### config.mk
export PLATFORM = ihp-sg13g2
export DESIGN_NAME = heartbeat_rate_meter
export DESIGN_NICKNAME = d
export VERILOG_FILES = /design/src/rtl/heartbeat_rate_meter.sv
export SDC_FILE = /design/constraint.sdc
export NUM_CORES = 1
export LEC_CHECK = 0
export BUFFER_PORTS_ARGS = -buffer_cell sg13g2_buf_2
export CAP_MARGIN = 15
export CORE_UTILIZATION = 30
export CTS_BUF_LIST = sg13g2_buf_8
export DETAILED_ROUTE_END_ITERATION = 8
export GPL_TIMING_DRIVEN = 0
export SLEW_MARGIN = 20
export SYNTH_ARGS = -nofsm -noshare
export SYNTH_HDL_FRONTEND = slang
export SYNTH_SLANG_ARGS = --single-unit
### constraint.sdc
create_clock -name clk -period 3.6 [get_ports clk]
set_clock_uncertainty 0.05 [all_clocks]
set_input_delay 1.08 -clock clk [delete_from_list [all_inputs] [get_ports clk]]
set_output_delay 1.08 -clock clk [all_outputs]
set_load 0.03 [all_outputs]
### src/rtl/heartbeat_rate_meter.sv
// Heartbeat rate meter.
// Synchronises a raw beat pulse, detects rising edges, rejects bounce with a
// refractory interval, counts accepted beats over a fixed window and keeps a
// moving average of the last 2^AVG_LOG2 window counts.
module heartbeat_rate_meter #(
    parameter int CNT_W          = 8,
    parameter int WIN_CYCLES     = 1000,
    parameter int SYNC_STAGES    = 2,
    parameter int REFRACT_CYCLES = 50,
    parameter int AVG_LOG2       = 2
) (
    input  logic             clk,
    input  logic             reset,
    input  logic             enable,
    input  logic             pulse_in,
    output logic             beat_strobe,
    output logic [CNT_W-1:0] rate_out,
    output logic             rate_valid,
    output logic             overflow,
    output logic [CNT_W-1:0] avg_out,
    output logic             avg_valid
);

    localparam int WIN_W  = (WIN_CYCLES > 1) ? $clog2(WIN_CYCLES) : 1;
    localparam int REFR_W = (REFRACT_CYCLES > 0) ? $clog2(REFRACT_CYCLES + 1) : 1;
    localparam int DEPTH  = 1 << AVG_LOG2;
    localparam int SUM_W  = CNT_W + AVG_LOG2;
    localparam int FILL_W = AVG_LOG2 + 1;

    // Synchroniser and edge detector state
    logic [SYNC_STAGES-1:0] sync_q;
    logic                   sync_prev_q;

    // Measurement state
    logic [WIN_W-1:0]  win_cnt_q,   win_cnt_d;
    logic [REFR_W-1:0] refr_cnt_q,  refr_cnt_d;
    logic [CNT_W-1:0]  count_q,     count_d;
    logic              ovf_pend_q,  ovf_pend_d;
    logic              beat_q,      beat_d;
    logic [CNT_W-1:0]  rate_q,      rate_d;
    logic              rate_vld_q,  rate_vld_d;
    logic              ovf_q,       ovf_d;

    // Moving-average state
    logic [CNT_W-1:0]  hist_q [DEPTH];
    logic [SUM_W-1:0]  sum_q,       sum_d;
    logic [AVG_LOG2-1:0] wr_ptr_q,  wr_ptr_d;
    logic [FILL_W-1:0] fill_q,      fill_d;
    logic [CNT_W-1:0]  avg_q,       avg_d;
    logic              avg_vld_q,   avg_vld_d;

    // Decoded per-cycle events
    logic             edge_det;
    logic             accept;
    logic             terminal;
    logic             cnt_max;
    logic             inc;
    logic             sat_hit;
    logic [CNT_W-1:0] cnt_plus;

    // Shift the raw pulse through the synchroniser and remember the previous synced level
    always_ff @(posedge clk or posedge reset) begin
        if (reset) begin
            sync_q      <= '0;
            sync_prev_q <= 1'b0;
        end else begin
            sync_q      <= {sync_q[SYNC_STAGES-2:0], pulse_in};
            sync_prev_q <= sync_q[SYNC_STAGES-1];
        end
    end

    // Decode edge acceptance, terminal cycle and saturating increment
    always_comb begin
        edge_det = sync_q[SYNC_STAGES-1] & ~sync_prev_q;
        accept   = enable & edge_det & (refr_cnt_q == '0);
        terminal = enable & (win_cnt_q == WIN_W'(WIN_CYCLES - 1));
        cnt_max  = (count_q == '1);
        inc      = accept & ~cnt_max;
        sat_hit  = accept & cnt_max;
        cnt_plus = count_q + CNT_W'(inc);
    end

    // Next state for window, refractory, beat count and published rate
    always_comb begin
        win_cnt_d  = '0;
        refr_cnt_d = '0;
        count_d    = '0;
        ovf_pend_d = 1'b0;
        beat_d     = accept;
        rate_vld_d = terminal;
        rate_d     = rate_q;
        ovf_d      = ovf_q;
        if (enable) begin
            win_cnt_d = terminal ? '0 : win_cnt_q + WIN_W'(1);
            if (accept) begin
                refr_cnt_d = REFR_W'(REFRACT_CYCLES);
            end else if (refr_cnt_q != '0) begin
                refr_cnt_d = refr_cnt_q - REFR_W'(1);
            end
            if (terminal) begin
                // A beat on the terminal cycle still belongs to the closing window
                rate_d = cnt_plus;
                ovf_d  = ovf_pend_q | sat_hit;
            end else begin
                count_d    = cnt_plus;
                ovf_pend_d = ovf_pend_q | sat_hit;
            end
        end
    end

    // Next state for the running sum, history pointer, fill level and average
    always_comb begin
        sum_d     = sum_q;
        wr_ptr_d  = wr_ptr_q;
        fill_d    = fill_q;
        avg_d     = avg_q;
        avg_vld_d = 1'b0;
        if (rate_vld_q) begin
            sum_d     = sum_q + SUM_W'(rate_q) - SUM_W'(hist_q[wr_ptr_q]);
            wr_ptr_d  = wr_ptr_q + AVG_LOG2'(1);
            fill_d    = (fill_q == FILL_W'(DEPTH)) ? fill_q : fill_q + FILL_W'(1);
            avg_d     = sum_d[SUM_W-1:AVG_LOG2];
            avg_vld_d = (fill_d == FILL_W'(DEPTH));
        end
    end

    // Register measurement and averaging state
    always_ff @(posedge clk or posedge reset) begin
        if (reset) begin
            win_cnt_q  <= '0;
            refr_cnt_q <= '0;
            count_q    <= '0;
            ovf_pend_q <= 1'b0;
            beat_q     <= 1'b0;
            rate_q     <= '0;
            rate_vld_q <= 1'b0;
            ovf_q      <= 1'b0;
            sum_q      <= '0;
            wr_ptr_q   <= '0;
            fill_q     <= '0;
            avg_q      <= '0;
            avg_vld_q  <= 1'b0;
        end else begin
            win_cnt_q  <= win_cnt_d;
            refr_cnt_q <= refr_cnt_d;
            count_q    <= count_d;
            ovf_pend_q <= ovf_pend_d;
            beat_q     <= beat_d;
            rate_q     <= rate_d;
            rate_vld_q <= rate_vld_d;
            ovf_q      <= ovf_d;
            sum_q      <= sum_d;
            wr_ptr_q   <= wr_ptr_d;
            fill_q     <= fill_d;
            avg_q      <= avg_d;
            avg_vld_q  <= avg_vld_d;
        end
    end

    // History of published window counts, overwritten oldest-first
    always_ff @(posedge clk or posedge reset) begin
        if (reset) begin
            for (int i = 0; i < DEPTH; i++) begin
                hist_q[i] <= '0;
            end
        end else if (rate_vld_q) begin
            hist_q[wr_ptr_q] <= rate_q;
        end
    end

    assign beat_strobe = beat_q;
    assign rate_out    = rate_q;
    assign rate_valid  = rate_vld_q;
    assign overflow    = ovf_q;
    assign avg_out     = avg_q;
    assign avg_valid   = avg_vld_q;

endmodule

; ---- Word-level counts from Yosys, hierarchy flattened
; Cells that the tools add are included.
[totals]
wordCells = 63
n_memories = 0
regBits = 95
output_inout_bits = 20
mem_bits_rw = 0
latch_bits = 0
rom_bits = 0
[op_classes]
n_mux = 17
bitwise_logic = 10
reduce_logical = 4
n_eq_ne = 4
n_shift = 0
magnitude_cmp = 2
div_mod_pow = 0
n_mul = 0
add_sub_neg = 7
[ops]
columns = operator, count
row1 = two-way mux 8 bit, 5
row2 = bitwise mux 32 bit, 1
row3 = two-way mux 10 bit, 2
row4 = two-way mux 6 bit, 3
row5 = binary-select mux 8 bit (select 2 bit), 1
row6 = demux 8 bit (select 2 bit), 1
row7 = adder 10 x 1 -> 10 bit (second input constant), 1
row8 = adder 10 x 8 -> 10 bit, 1
row9 = == test 10 bit (second input constant), 1
row10 = subtractor 10 x 8 -> 10 bit, 1
row11 = adder 8 x 1 -> 8 bit, 1
row12 = == test 8 bit (second input constant), 1
row13 = AND 1 bit, 6
row14 = == test 3 bit (second input constant), 2
row15 = logical NOT 6 bit, 1
row16 = nonzero test 6 bit, 1
row17 = subtractor 6 x 1 -> 6 bit (second input constant), 1
row18 = adder 3 x 1 -> 3 bit (second input constant), 1
row19 = >= comparator 3 bit (second input constant), 1
row20 = < comparator 3 x 1 -> 1 bit (second input constant), 1
row21 = two-way mux 1 bit, 3
row22 = two-way mux 3 bit, 1
row23 = inverter 2 -> 3 bit, 1
row24 = adder 2 x 1 -> 2 bit (second input constant), 1
row25 = other kinds (4), 5

; ---- Longest topological paths before layout
; Gate-level depths: netlist (run 1).
[depth]
depth_word = 8
ltp_mapped = 14
mapped_depth_nobuf = 10

; ---- Worst setup path before layout (run 1)
; No wires, ideal clock.
[synth_timing]
path_type = in2reg
start = in enable
end = reg rate_q[5], in the netlist rate_out[5]
path_buffers = 2
stages = 8
setup_ps = 123
t_arrival_ps = 2079
slack_ps = 1348
cell_sequence = buf_1 -> nand3_1 -> nor2_1 -> and3_1 -> buf_1 -> nand4_1 -> xor2_1 -> a21oi_1
[synth_via]
elab_chain_cells = 4
elab_cells_between_ends = 6
cone_classes = 1 x add/sub / 4 x bitwise / 1 x reduce/logical
[synth_lines]
columns = item, line_no
row1 = start: declaration, 14  ; input logic enable,
row2 = AND 1 bit (2 in series), 75  ; accept = enable & edge_det & (refr_cnt_q == '0);
row3 = AND 1 bit, 78  ; inc = accept & ~cnt_max;
row4 = adder 8 x 1 -> 8 bit, 80  ; cnt_plus = count_q + CNT_W'(inc);
row5 = end signal: assignment, 149  ; rate_q <= rate_d;
row6 = end: declaration, 40  ; logic [CNT_W-1:0] rate_q, rate_d;
; Parallel ways exist; a longest one is shown, timed or not.
; A chain may end at the register's enable or synchronous reset.

; ---- Worst setup path in the final report (run 1)
[layout_timing]
start = reg wr_ptr_q[1]
end = reg sum_q[7]
[layout_via]
elab_chain_cells = 5
[layout_lines]
columns = item, line_no
row1 = start: declaration, 47  ; logic [AVG_LOG2-1:0] wr_ptr_q, wr_ptr_d;
row2 = start signal: assignment, 153  ; wr_ptr_q <= wr_ptr_d;
row3 = inverter 2 -> 3 bit (implied by the code), 119  ; sum_d = sum_q + SUM_W'(rate_q) - SUM_W'(hist_q[wr_ptr_q]);
row4 = binary-select mux 8 bit (select 2 bit), 119
row5 = two-way mux 8 bit (implied by the code) (2 in series), 119
row6 = subtractor 10 x 8 -> 10 bit, 119
row7 = end signal: assignment, 152  ; sum_q <= sum_d;
row8 = end: declaration, 46  ; logic [SUM_W-1:0] sum_q, sum_d;
; No other way between the ends. The select of a mux whose other input is x is not followed.

==> flow_metrics.tcl, run 1 <==
set metrics [dict create \
    wirelength_mm 13.1 \
    num_antenna_cells 0 \
    globalRouteOverflowTotal 0 \
    cap_viol_max_count 0 \
    clock_latency_ps 230 \
    portBuffers 22 \
    p_seq_share_pct 66.7 \
    cp.depth 15 \
    synth_top_area_share_pct 52.6 \
    crit_path_max_fanout 8 \
    drtIter0Drc 145 \
    antenna_found_initial 0 \
    synth_seq_cells 87 \
    place_congestion 0.456 \
    taps 0 \
    clkTransAtPathRegs_ps 30 \
    wl_metal3_mm 5.73 \
    grt_setup_unrepaired "false" \
    timing.final.crit_period_ps 2410 \
    tightest_slew_ps 313 \
    slowest_delay_ps 260 \
    rr_worst_depth 15 \
    failed_checks "max-fanout violations" \
    top_layer "Metal4" \
    clock_sinks 87 \
    cts_setup_buffers 0 \
    drcViolationCount 0 \
    crit_arrival_ps 2470 \
    wl_metal4_um 252 \
    setup_tns_ps 0 \
    grt_max_degree 17 \
    power_density_nw_per_um2 229 \
    syn_inst 435 \
    p_comb_share_pct 4.0 \
    wl_per_cell_um 25.7 \
    design.die.area_um2 39700 \
    vias_per_cell 6.21 \
    clockPowerShare_pct 29.3 \
    synth_area_um2 8100 \
    seq_area_frac_synth_pct 52.6 \
    hold_viol_final 0 \
    synth.area.top_cells "dfrbpq_1 (53%), mux2_1 (6.9%), xnor2_1 (6.6%)" \
    syn_to_final_growth_pct 10.4 \
    synth_nets 439 \
    start_util_pct 30.5 \
    drive_gt1_share_pct 9.41 \
    synthMuxAreaShare_pct 10.7 \
    relSlewSlack_pct 87.5 \
    hold_path_depth 0 \
    via_count 3165 \
    clockBufferDepth 2 \
    synth-simple-area-share_pct 15.2 \
    worst-path-buf-inv 5 \
    wl_metal2_mm 7.10 \
    fp.coreArea_um2 26600 \
    num_rows 43 \
    ctsHoldBuffers 0 \
    hp-class "register to register" \
    critPathKind "register to register" \
    power.internal_uw 1730 \
    drt_first_pass_iters 4 \
    crit_chain "buf_8 -> buf_8 -> buf_1 -> mux4_1 -> nor2b_2 -> o21ai_1 -> a221oi_1 -> buf_2 -> o21ai_1 -> a221oi_1 -> buf_4 -> mux2_1 -> nand4_1 -> xnor2_1 -> mux2_1" \
    swShare_pct 15.4 \
    cts_resized 0 \
    fin_crit_sh_pct 67.1 \
    ant_nets 0 \
    cp-start-kind "register" \
    critical_path.top_delay_family "buffers and inverters" \
    grt_pass1_vias 3318 \
    synth-compound-area-share_pct 7.27 \
    peakVddDrop_mv 3.58 \
    final_nets 507 \
    die_x_um 199 \
    maxSlewViolCount 0 \
    synth.distinct_cells 31 \
    ys.flop_type "dfrbpq_1" \
    io_pins 24 \
    synth_area_leader_cell "dfrbpq_1" \
    setup_viol 0 \
    cts_tree "done" \
    yosysWarnings 1 \
    yosys.area_share.xor_xnor_pct 9.13 \
    leakage_uw 1.15 \
    gr-usage-all-layers_pct 4.66 \
    outcome "finished, violations left" \
    slowest_stage "buf_1" \
    utilization_pct 33.6 \
    fmax_mhz 414 \
    fin_cells 510 \
    htreeDepth 4 \
    critical_path_required_ps 3660 \
    dp_cells 484 \
    place_hpwl_mm 9.86 \
    cts_buffers 17 \
    cts_root_buf "buf_8" \
    drv_fanout 1 \
    power.switching_uw 316 \
    endpoint_kind "register" \
    grt_pass1_wl_mm 21.3 \
    synth_comb_area_leader "simple AND/OR/NAND/NOR gates" \
    syn_avg_cell_area_um2 18.6 \
    synth.most_common_cell "dfrbpq_1" \
    die_h_um 199 \
    synth_common_cells "dfrbpq_1 (87), nor2_1 (48), nand2_1 (39), xnor2_1 (37), buf_1 (32)" \
]
[power groups by stage]
stage | Combinational [uW] | Clock (uW) | Sequential [uW]
2_1_floorplan | 59.9 | 0 | 1380
3_3_place_gp | 72.2 | 0 | 1380
3_5_place_dp | 82.9 | 0 | 1380
4_1_cts | 83.5 | 611 | 1370
5_1_grt | 93.9 | 652 | 1370
6_report | 82.7 | 600 | 1370
[sequential cells by signal (all words and copies together) (netlist names)]
name         count
refr_cnt_q       6
ovf_pend_q       1
rate_valid       1
sum_q           10
overflow         1
rate_out         8
count_q          8
wr_ptr_q         2
sync_prev_q      1
hist_q          32
beat_strobe      1
sync_q           2
fill_q           3
win_cnt_q       10
avg_valid        1
[metrics by stage]
step	total power (uW)	cell area [um2]	hold WS, ps	setup slack [ps]
2_1_floorplan	1440	8100	134	757
6_report	2050	8950	143	1190
3_3_place_gp	1450	8300	135	169
3_5_place_dp	1460	8500	134	986
4_1_cts	2060	8950	143	1160
5_1_grt	2110	8950	145	992
[logic make-up (layout without fill, tap and decap cells)]
logic type	count (synthesis)	count (layout)
AOI/OAI and AO/OA	60	60
xor gates and xnor gates	51	51
buffers and inverters	50	125
DFF	87	87
muxes	39	39
and+or+nand+nor	148	148
[area by class of cell]
class | instances | area [um2]
timing repair buffer | 49 | 396
inverter | 11 | 59.9
sequential | 87 | 4260
fill | 1677 | 17700
clock buffer | 17 | 401
multi-input combinational | 298 | 3430
clock inverter | 9 | 49.0
buffer | 39 | 350
[layer usage]
metal   vias up  GRT usage, %
Metal5        -             0
Metal4        0         0.112
Metal3       49          7.47
Metal2     1440          11.5
Metal1     1676             -
[worst register-to-register path: cells and delay by family, from the launching register on]
| family | cells | stage delay [ps] |
|---|---|---|
| AOI/OAI and AO/OA | 4 | 530 |
| xor gates and xnor gates | 1 | 130 |
| buffers and inverters | 5 | 710 |
| DFF | 1 | 190 |
| muxes | 3 | 440 |
| and+or+nand+nor | 2 | 260 |
[placed cells by master, fill, tap and decap left out]
cell | Yosys | final
buf_4 | 2 | 2
nor2_1 | 48 | 48
or2_1 | 2 | 2
or3_1 | 1 | 1
nor2b_1 | 6 | 6
mux2_1 | 31 | 31
nand2_1 | 39 | 39
a221oi_1 | 3 | 3
buf_2 | 2 | 24
buf_8 | 3 | 20
nand4_1 | 6 | 6
o21ai_1 | 24 | 24
and2_1 | 12 | 12
nor2b_2 | 1 | 1
a21oi_1 | 24 | 24
nand3b_1 | 3 | 3
buf_1 | 32 | 59
and3_1 | 2 | 2
nor3_1 | 6 | 6
a21o_1 | 7 | 7
a22oi_1 | 2 | 2
and4_1 | 2 | 2
dfrbpq_1 | 87 | 87
mux4_1 | 8 | 8
xnor2_1 | 37 | 37
nand2b_1 | 11 | 11
xor2_1 | 14 | 14
inv_1 | 11 | 20
nand3_1 | 7 | 7
nor4_1 | 1 | 1
nor2_2 | 1 | 1
[final timing paths]
| path | start | end | slack, ps |
|---|---|---|---|
| max | wr_ptr_q[1] | sum_q[7] | 1190 |
| min | sync_q[0] | sync_q[1] | 140 |
| max reg2reg | wr_ptr_q[1] | sum_q[7] | 1190 |
| min reg2reg | sync_q[0] | sync_q[1] | 140 |
| max in group asynchronous | reset | hist_q[11] | 1520 |
| min in group asynchronous | reset | hist_q[23] | 1190 |
(Power assumes the default switching activity.)
==> run 2: changes to the inputs <==
clock period = 2.3 ns   (was 3.6 ns; I/O delays follow)
==> flow_metrics.tcl, run 2 (synthesis gave the netlist of run 1 again) <==
set metrics [dict create \
    outcome "finished, violations left" \
    failed_checks "max-fanout violations" \
    drtIter0Drc 171 \
    design.die.area_um2 39700 \
    use_metal2_pct 11.8 \
    die_h_um 199 \
    drt_first_pass_iters 4 \
    clock_latency_ps 230 \
    globalRouteOverflowTotal 0 \
    hp-class "register to register" \
    slowest_stage "dfrbpq_1" \
    clockBufferDepth 2 \
    io_pins 24 \
    dpl-instance-area_um2 8500 \
    swShare_pct 15.5 \
    die_x_um 199 \
    mostFrequentLayoutCells "dfrbpq_1 (87), buf_1 (68), nor2_1 (48)" \
    crit_chain "buf_8 -> buf_8 -> buf_8 -> mux4_1 -> nor2b_2 -> o21ai_1 -> a221oi_1 -> buf_2 -> o21ai_1 -> a221oi_1 -> buf_4 -> mux2_1 -> nand4_1 -> xnor2_1 -> mux2_1" \
    relSlewSlack_pct 88.8 \
    critPathKind "register to register" \
    antenna_found_initial 0 \
    multi_input_area_um2 3440 \
    gr-max-usage-layer "Metal2" \
    vias_per_cell 6.05 \
    crit_path_max_fanout 8 \
    peakVddDrop_mv 6.05 \
    fp.coreArea_um2 26600 \
    num_rows 43 \
    place_hpwl_mm 10.1 \
    endpoint_kind "register" \
    grt_setup_unrepaired "true" \
    cp-start-kind "register" \
    wl_per_cell_um 25.6 \
    seqCellArea_um2 4260 \
    final_nets 519 \
    tightest_slew_ps 282 \
    start_util_pct 30.5 \
    maxSlewViolCount 0 \
    p_comb_share_pct 4.0 \
    slowest_delay_ps 180 \
    fin_area_um2 9090 \
    wirelength_mm 13.4 \
    p_seq_share_pct 66.6 \
    crit_arrival_ps 2290 \
    power.switching_uw 499 \
    final.fill_count 1710 \
    dp_cells 484 \
    syn_to_final_growth_pct 12.1 \
    reg_top3 "hist_q x32, sum_q x10, win_cnt_q x10" \
    setup_viol 0 \
    cts_buffers 17 \
    power_density_nw_per_um2 353 \
    largest_reg_flops 32 \
    wl_metal2_mm 7.35 \
    timing.final.crit_period_ps 2230 \
    portBuffers 22 \
    drcViolationCount 0 \
    leakage_uw 1.14 \
    final_common_cell "dfrbpq_1" \
    critical_path.top_delay_family "buffers and inverters" \
    power.internal_uw 2710 \
    taps 0 \
    critical_path_required_ps 2360 \
    whs_ps 143 \
    clkTransAtPathRegs_ps 30 \
    wl_metal4_um 328 \
    cap_viol_max_count 0 \
    via_count 3160 \
    metal4_usage_pct 0 \
    worst-path-buf-inv 5 \
    gr-usage-all-layers_pct 4.65 \
    wl_metal3_mm 5.69 \
    drv_fanout 1 \
    cts_tree "done" \
    largest_register "hist_q" \
    fin_ws_ps 65.4 \
    ant_nets 0 \
    hold_viol_final 0 \
    place_congestion 0.456 \
    cts_root_buf "buf_8" \
    grt_max_degree 17 \
    grt_pass1_wl_mm 21.3 \
    clockPowerShare_pct 29.4 \
    fin_cells 522 \
    num_antenna_cells 0 \
    grt_pass1_vias 3281 \
    fin_crit_sh_pct 97.2 \
    pre_cts_slack_ps -191 \
    fmax_mhz 448 \
    gr-usage-metal3_pct 7.29 \
    clock_sinks 87 \
    drive_gt1_share_pct 10.3 \
    cp_common_cell "buf_8" \
    htreeDepth 4 \
]
==> run 2: worst reg2reg max path, stage by stage (launching register included) <==
cell	delay, ps
dfrbpq_1	180
buf_8	80
buf_8	80
buf_8	90
mux4_1	150
nor2b_2	140
o21ai_1	110
a221oi_1	180
buf_2	130
o21ai_1	60
a221oi_1	160
buf_4	140
mux2_1	120
nand4_1	150
xnor2_1	150
mux2_1	140
==> run 2: layout make-up <==
| type | instances | share of cell area (%) |
|---|---|---|
| clock buffer | 17 | 4.41 |
| multi-input combinational | 298 | 37.9 |
| buffer | 39 | 3.85 |
| timing repair buffer | 61 | 5.75 |
| inverter | 11 | 0.679 |
| sequential | 87 | 46.9 |
| clock inverter | 9 | 0.539 |
==> run 2: final timing paths <==
| kind | endpoint | slack, ps | startpoint | cells past startpoint |
|---|---|---|---|---|
| min in group asynchronous | sum_q[1] | 870 | reset | 3 |
| max in group asynchronous | hist_q[11] | 760 | reset | 5 |
| min reg2reg | sync_q[1] | 140 | sync_q[0] | 0 |
| max reg2reg | sum_q[7] | 70 | wr_ptr_q[1] | 15 |
| max | sum_q[7] | 70 | wr_ptr_q[1] | 15 |
| min | sync_q[1] | 140 | sync_q[0] | 0 |
==> run 2: per-stage QoR <==
stage / util [%] / total power, uW / setup TNS (ps)
finish: 34.2 / 3210 / 0
CTS: 33.8 / 3230 / 0
floorplan: - / 2250 / 0
global route: 34.2 / 3300 / -68.6
global placement: 31.2 / 2270 / 0
detailed placement: 32.0 / 2290 / -435
==> run 2: per-layer routing <==
| metal | vias up | share of wire, % |
|---|---|---|
| Metal1 | 1690 | - |
| Metal3 | 52 | 43 |
| Metal5 | - | 0 |
| Metal2 | 1418 | 55 |
| Metal4 | 0 | 2.5 |
==> run 2: timing repair <==
item / CTS / global route
cloned: 0 / 0
pin swaps: 0 / 5
setup buffers: 4 / 8
gates resized for setup: 5 / 5
setup endpoints to repair: 3 / 3
hold buffers: 0 / 0
==> run 2: power by group through the flow <==
stage	clock [uW]	combinational, uW	sequential (uW)
5_1_grt	1010	144	2140
2_1_floorplan	0	93.8	2150
3_3_place_gp	0	113	2160
3_5_place_dp	0	129	2160
4_1_cts	964	130	2140
6_report	945	129	2140
==> run 3: changes to the inputs <==
MAX_ROUTING_LAYER = Metal4   (was not set)
PLACE_DENSITY = 0.57   (was not set)
==> flow_metrics.tcl, run 3 (synthesis gave the netlist of run 1 again) <==
set metrics [dict create \
    outcome "finished, violations left" \
    failed_checks "max-fanout violations" \
    gr-usage-all-layers_pct 6.67 \
    slowest_delay_ps 310 \
    peakVddDrop_mv 3.03 \
    clock_sinks 87 \
    reg_top3 "hist_q x32, sum_q x10, win_cnt_q x10" \
    place_congestion 0.561 \
    use_metal2_pct 11.8 \
    grt_setup_unrepaired "true" \
    cts_buffers 17 \
    rr_worst_depth 15 \
    largest_reg_flops 32 \
    drcViolationCount 0 \
    vias_per_cell 6.17 \
    timing.final.crit_period_ps 2160 \
    taps 0 \
    wl_per_cell_um 26.1 \
    mostFrequentLayoutCells "dfrbpq_1 (86), buf_1 (70), nor2_1 (48)" \
    clkTransAtPathRegs_ps 30 \
    num_antenna_cells 0 \
    die_x_um 199 \
    drtIter0Drc 183 \
    largest_register "hist_q" \
    setup_viol 0 \
    cap_viol_max_count 0 \
    crit_chain "buf_8 -> buf_16 -> buf_16 -> buf_4 -> mux4_1 -> xor2_1 -> nor2_1 -> a21o_1 -> a221oi_1 -> a221oi_1 -> buf_4 -> o21ai_1 -> nand4_1 -> mux2_1 -> xnor2_1" \
    cp.depth 15 \
    wl_metal2_mm 7.41 \
    crit_path_max_fanout 7 \
    io_pins 24 \
    r2r-end "sum_q[9]" \
    via_count 3232 \
    ctsHoldBuffers 0 \
    gr-max-usage-layer "Metal2" \
    r2r-start "wr_ptr_q[1]" \
    relSlewSlack_pct 88.3 \
    fin_crit_sh_pct 93.7 \
    tightest_slew_ps 292 \
    hold_path_depth 0 \
    slowest_stage "mux4_1" \
    cp-start-kind "register" \
    ant_nets 0 \
    cts_root_buf "buf_8" \
    place_hpwl_mm 10.1 \
    wirelength_mm 13.7 \
    hp-class "register to register" \
    critical_path.top_delay_family "multiplexers" \
    maxSlewViolCount 0 \
    syn_to_final_growth_pct 12.8 \
    critical_path_required_ps 2360 \
    start_util_pct 30.5 \
    hp-start "sync_q[0]" \
    grt_pass1_vias 3413 \
    worst-path-buf-inv 5 \
    cts_tree "done" \
    fp.coreArea_um2 26600 \
    design.die.area_um2 39700 \
    fmax_mhz 464 \
    wl_metal4_um 200 \
    critPathKind "register to register" \
    grt_pass1_wl_mm 22.0 \
    antenna_found_initial 0 \
    num_rows 43 \
    min_delay_worst_endpoint "sync_q[1]" \
    power_density_nw_per_um2 353 \
    setup_tns_ps 0 \
    leakage_uw 1.14 \
    drt_first_pass_iters 4 \
    r2r_slack_ps 140 \
    die_h_um 199 \
    final_common_cell "dfrbpq_1" \
    utilization_pct 34.4 \
    final_nets 521 \
    gr-usage-metal3_pct 7.81 \
    hold_viol_final 0 \
    globalRouteOverflowTotal 0 \
    wl_metal3_mm 6.07 \
    final.fill_count 1716 \
    clockBufferDepth 2 \
    clock_latency_ps 230 \
    drv_fanout 1 \
    drive_gt1_share_pct 10.1 \
    htreeDepth 4 \
    endpoint_kind "register" \
    metal4_usage_pct 0.112 \
    portBuffers 22 \
    crit_arrival_ps 2210 \
    grt_max_degree 17 \
]
==> run 3: cell types whose count changed in the layout (fill, tap and decap cells not counted), sizes merged <==
cell  previous run  this run
buf            117       119
==> run 3: where the power goes <==
group	switching, uW	internal [uW]
registers	22.9	2110
logic	85.8	47.3
clock network	407	550
==> run 3: cell type report <==
type / instances / area [um2] / share of cell area [%]
Inverter: 11 / 61.7 / 0.675
Clock buffer: 17 / 401 / 4.39
Multi-Input combinational cell: 298 / 3430 / 37.6
Sequential cell: 87 / 4260 / 46.7
Timing Repair Buffer: 65 / 591 / 6.47
Clock inverter: 9 / 49.0 / 0.536
Buffer: 37 / 339 / 3.71
==> run 3: how the worst max path moves through the flow <==
stage / slack (ps) / to / startpoint
after floorplan: 350 / sum_q[7] / rate_out[1]
after global placement: 120 / sum_q[7] / wr_ptr_q[0]
after detailed placement: -150 / sum_q[7] / wr_ptr_q[1]
after CTS: 20 / sum_q[7] / wr_ptr_q[0]
after global routing: -20 / sum_q[7] / wr_ptr_q[1]
final: 140 / sum_q[9] / wr_ptr_q[1]
==> run 3: stage by stage <==
stage | hold WS [ps] | setup WS (ps) | cell area, um2 | power, uW | instances
final | 143 | 144 | 9140 | 3230 | 524
after global routing | 147 | -18.0 | 9140 | 3320 | 524
after CTS | 143 | 15.2 | 8970 | 3250 | 511
after detailed placement | 134 | -152 | 8510 | 2290 | 485
after global placement | 136 | 116 | 8310 | 2270 | 457
after floorplan | 134 | 346 | 8110 | 2250 | 435
==> run 3: what timing repair did <==
action                                  4_1_cts  5_1_grt
pin swaps                                     0        7
resized for setup                             3        9
setup buffers                                 0       15
endpoints found under the setup margin        3        3
==> run 3: routing by layer <==
| metal | up-vias | share of wire [%] |
|---|---|---|
| Metal1 | 1697 | - |
| Metal2 | 1491 | 54 |
| Metal3 | 44 | 44 |
| Metal4 | 0 | 1.5 |
| Metal5 | - | 0 |
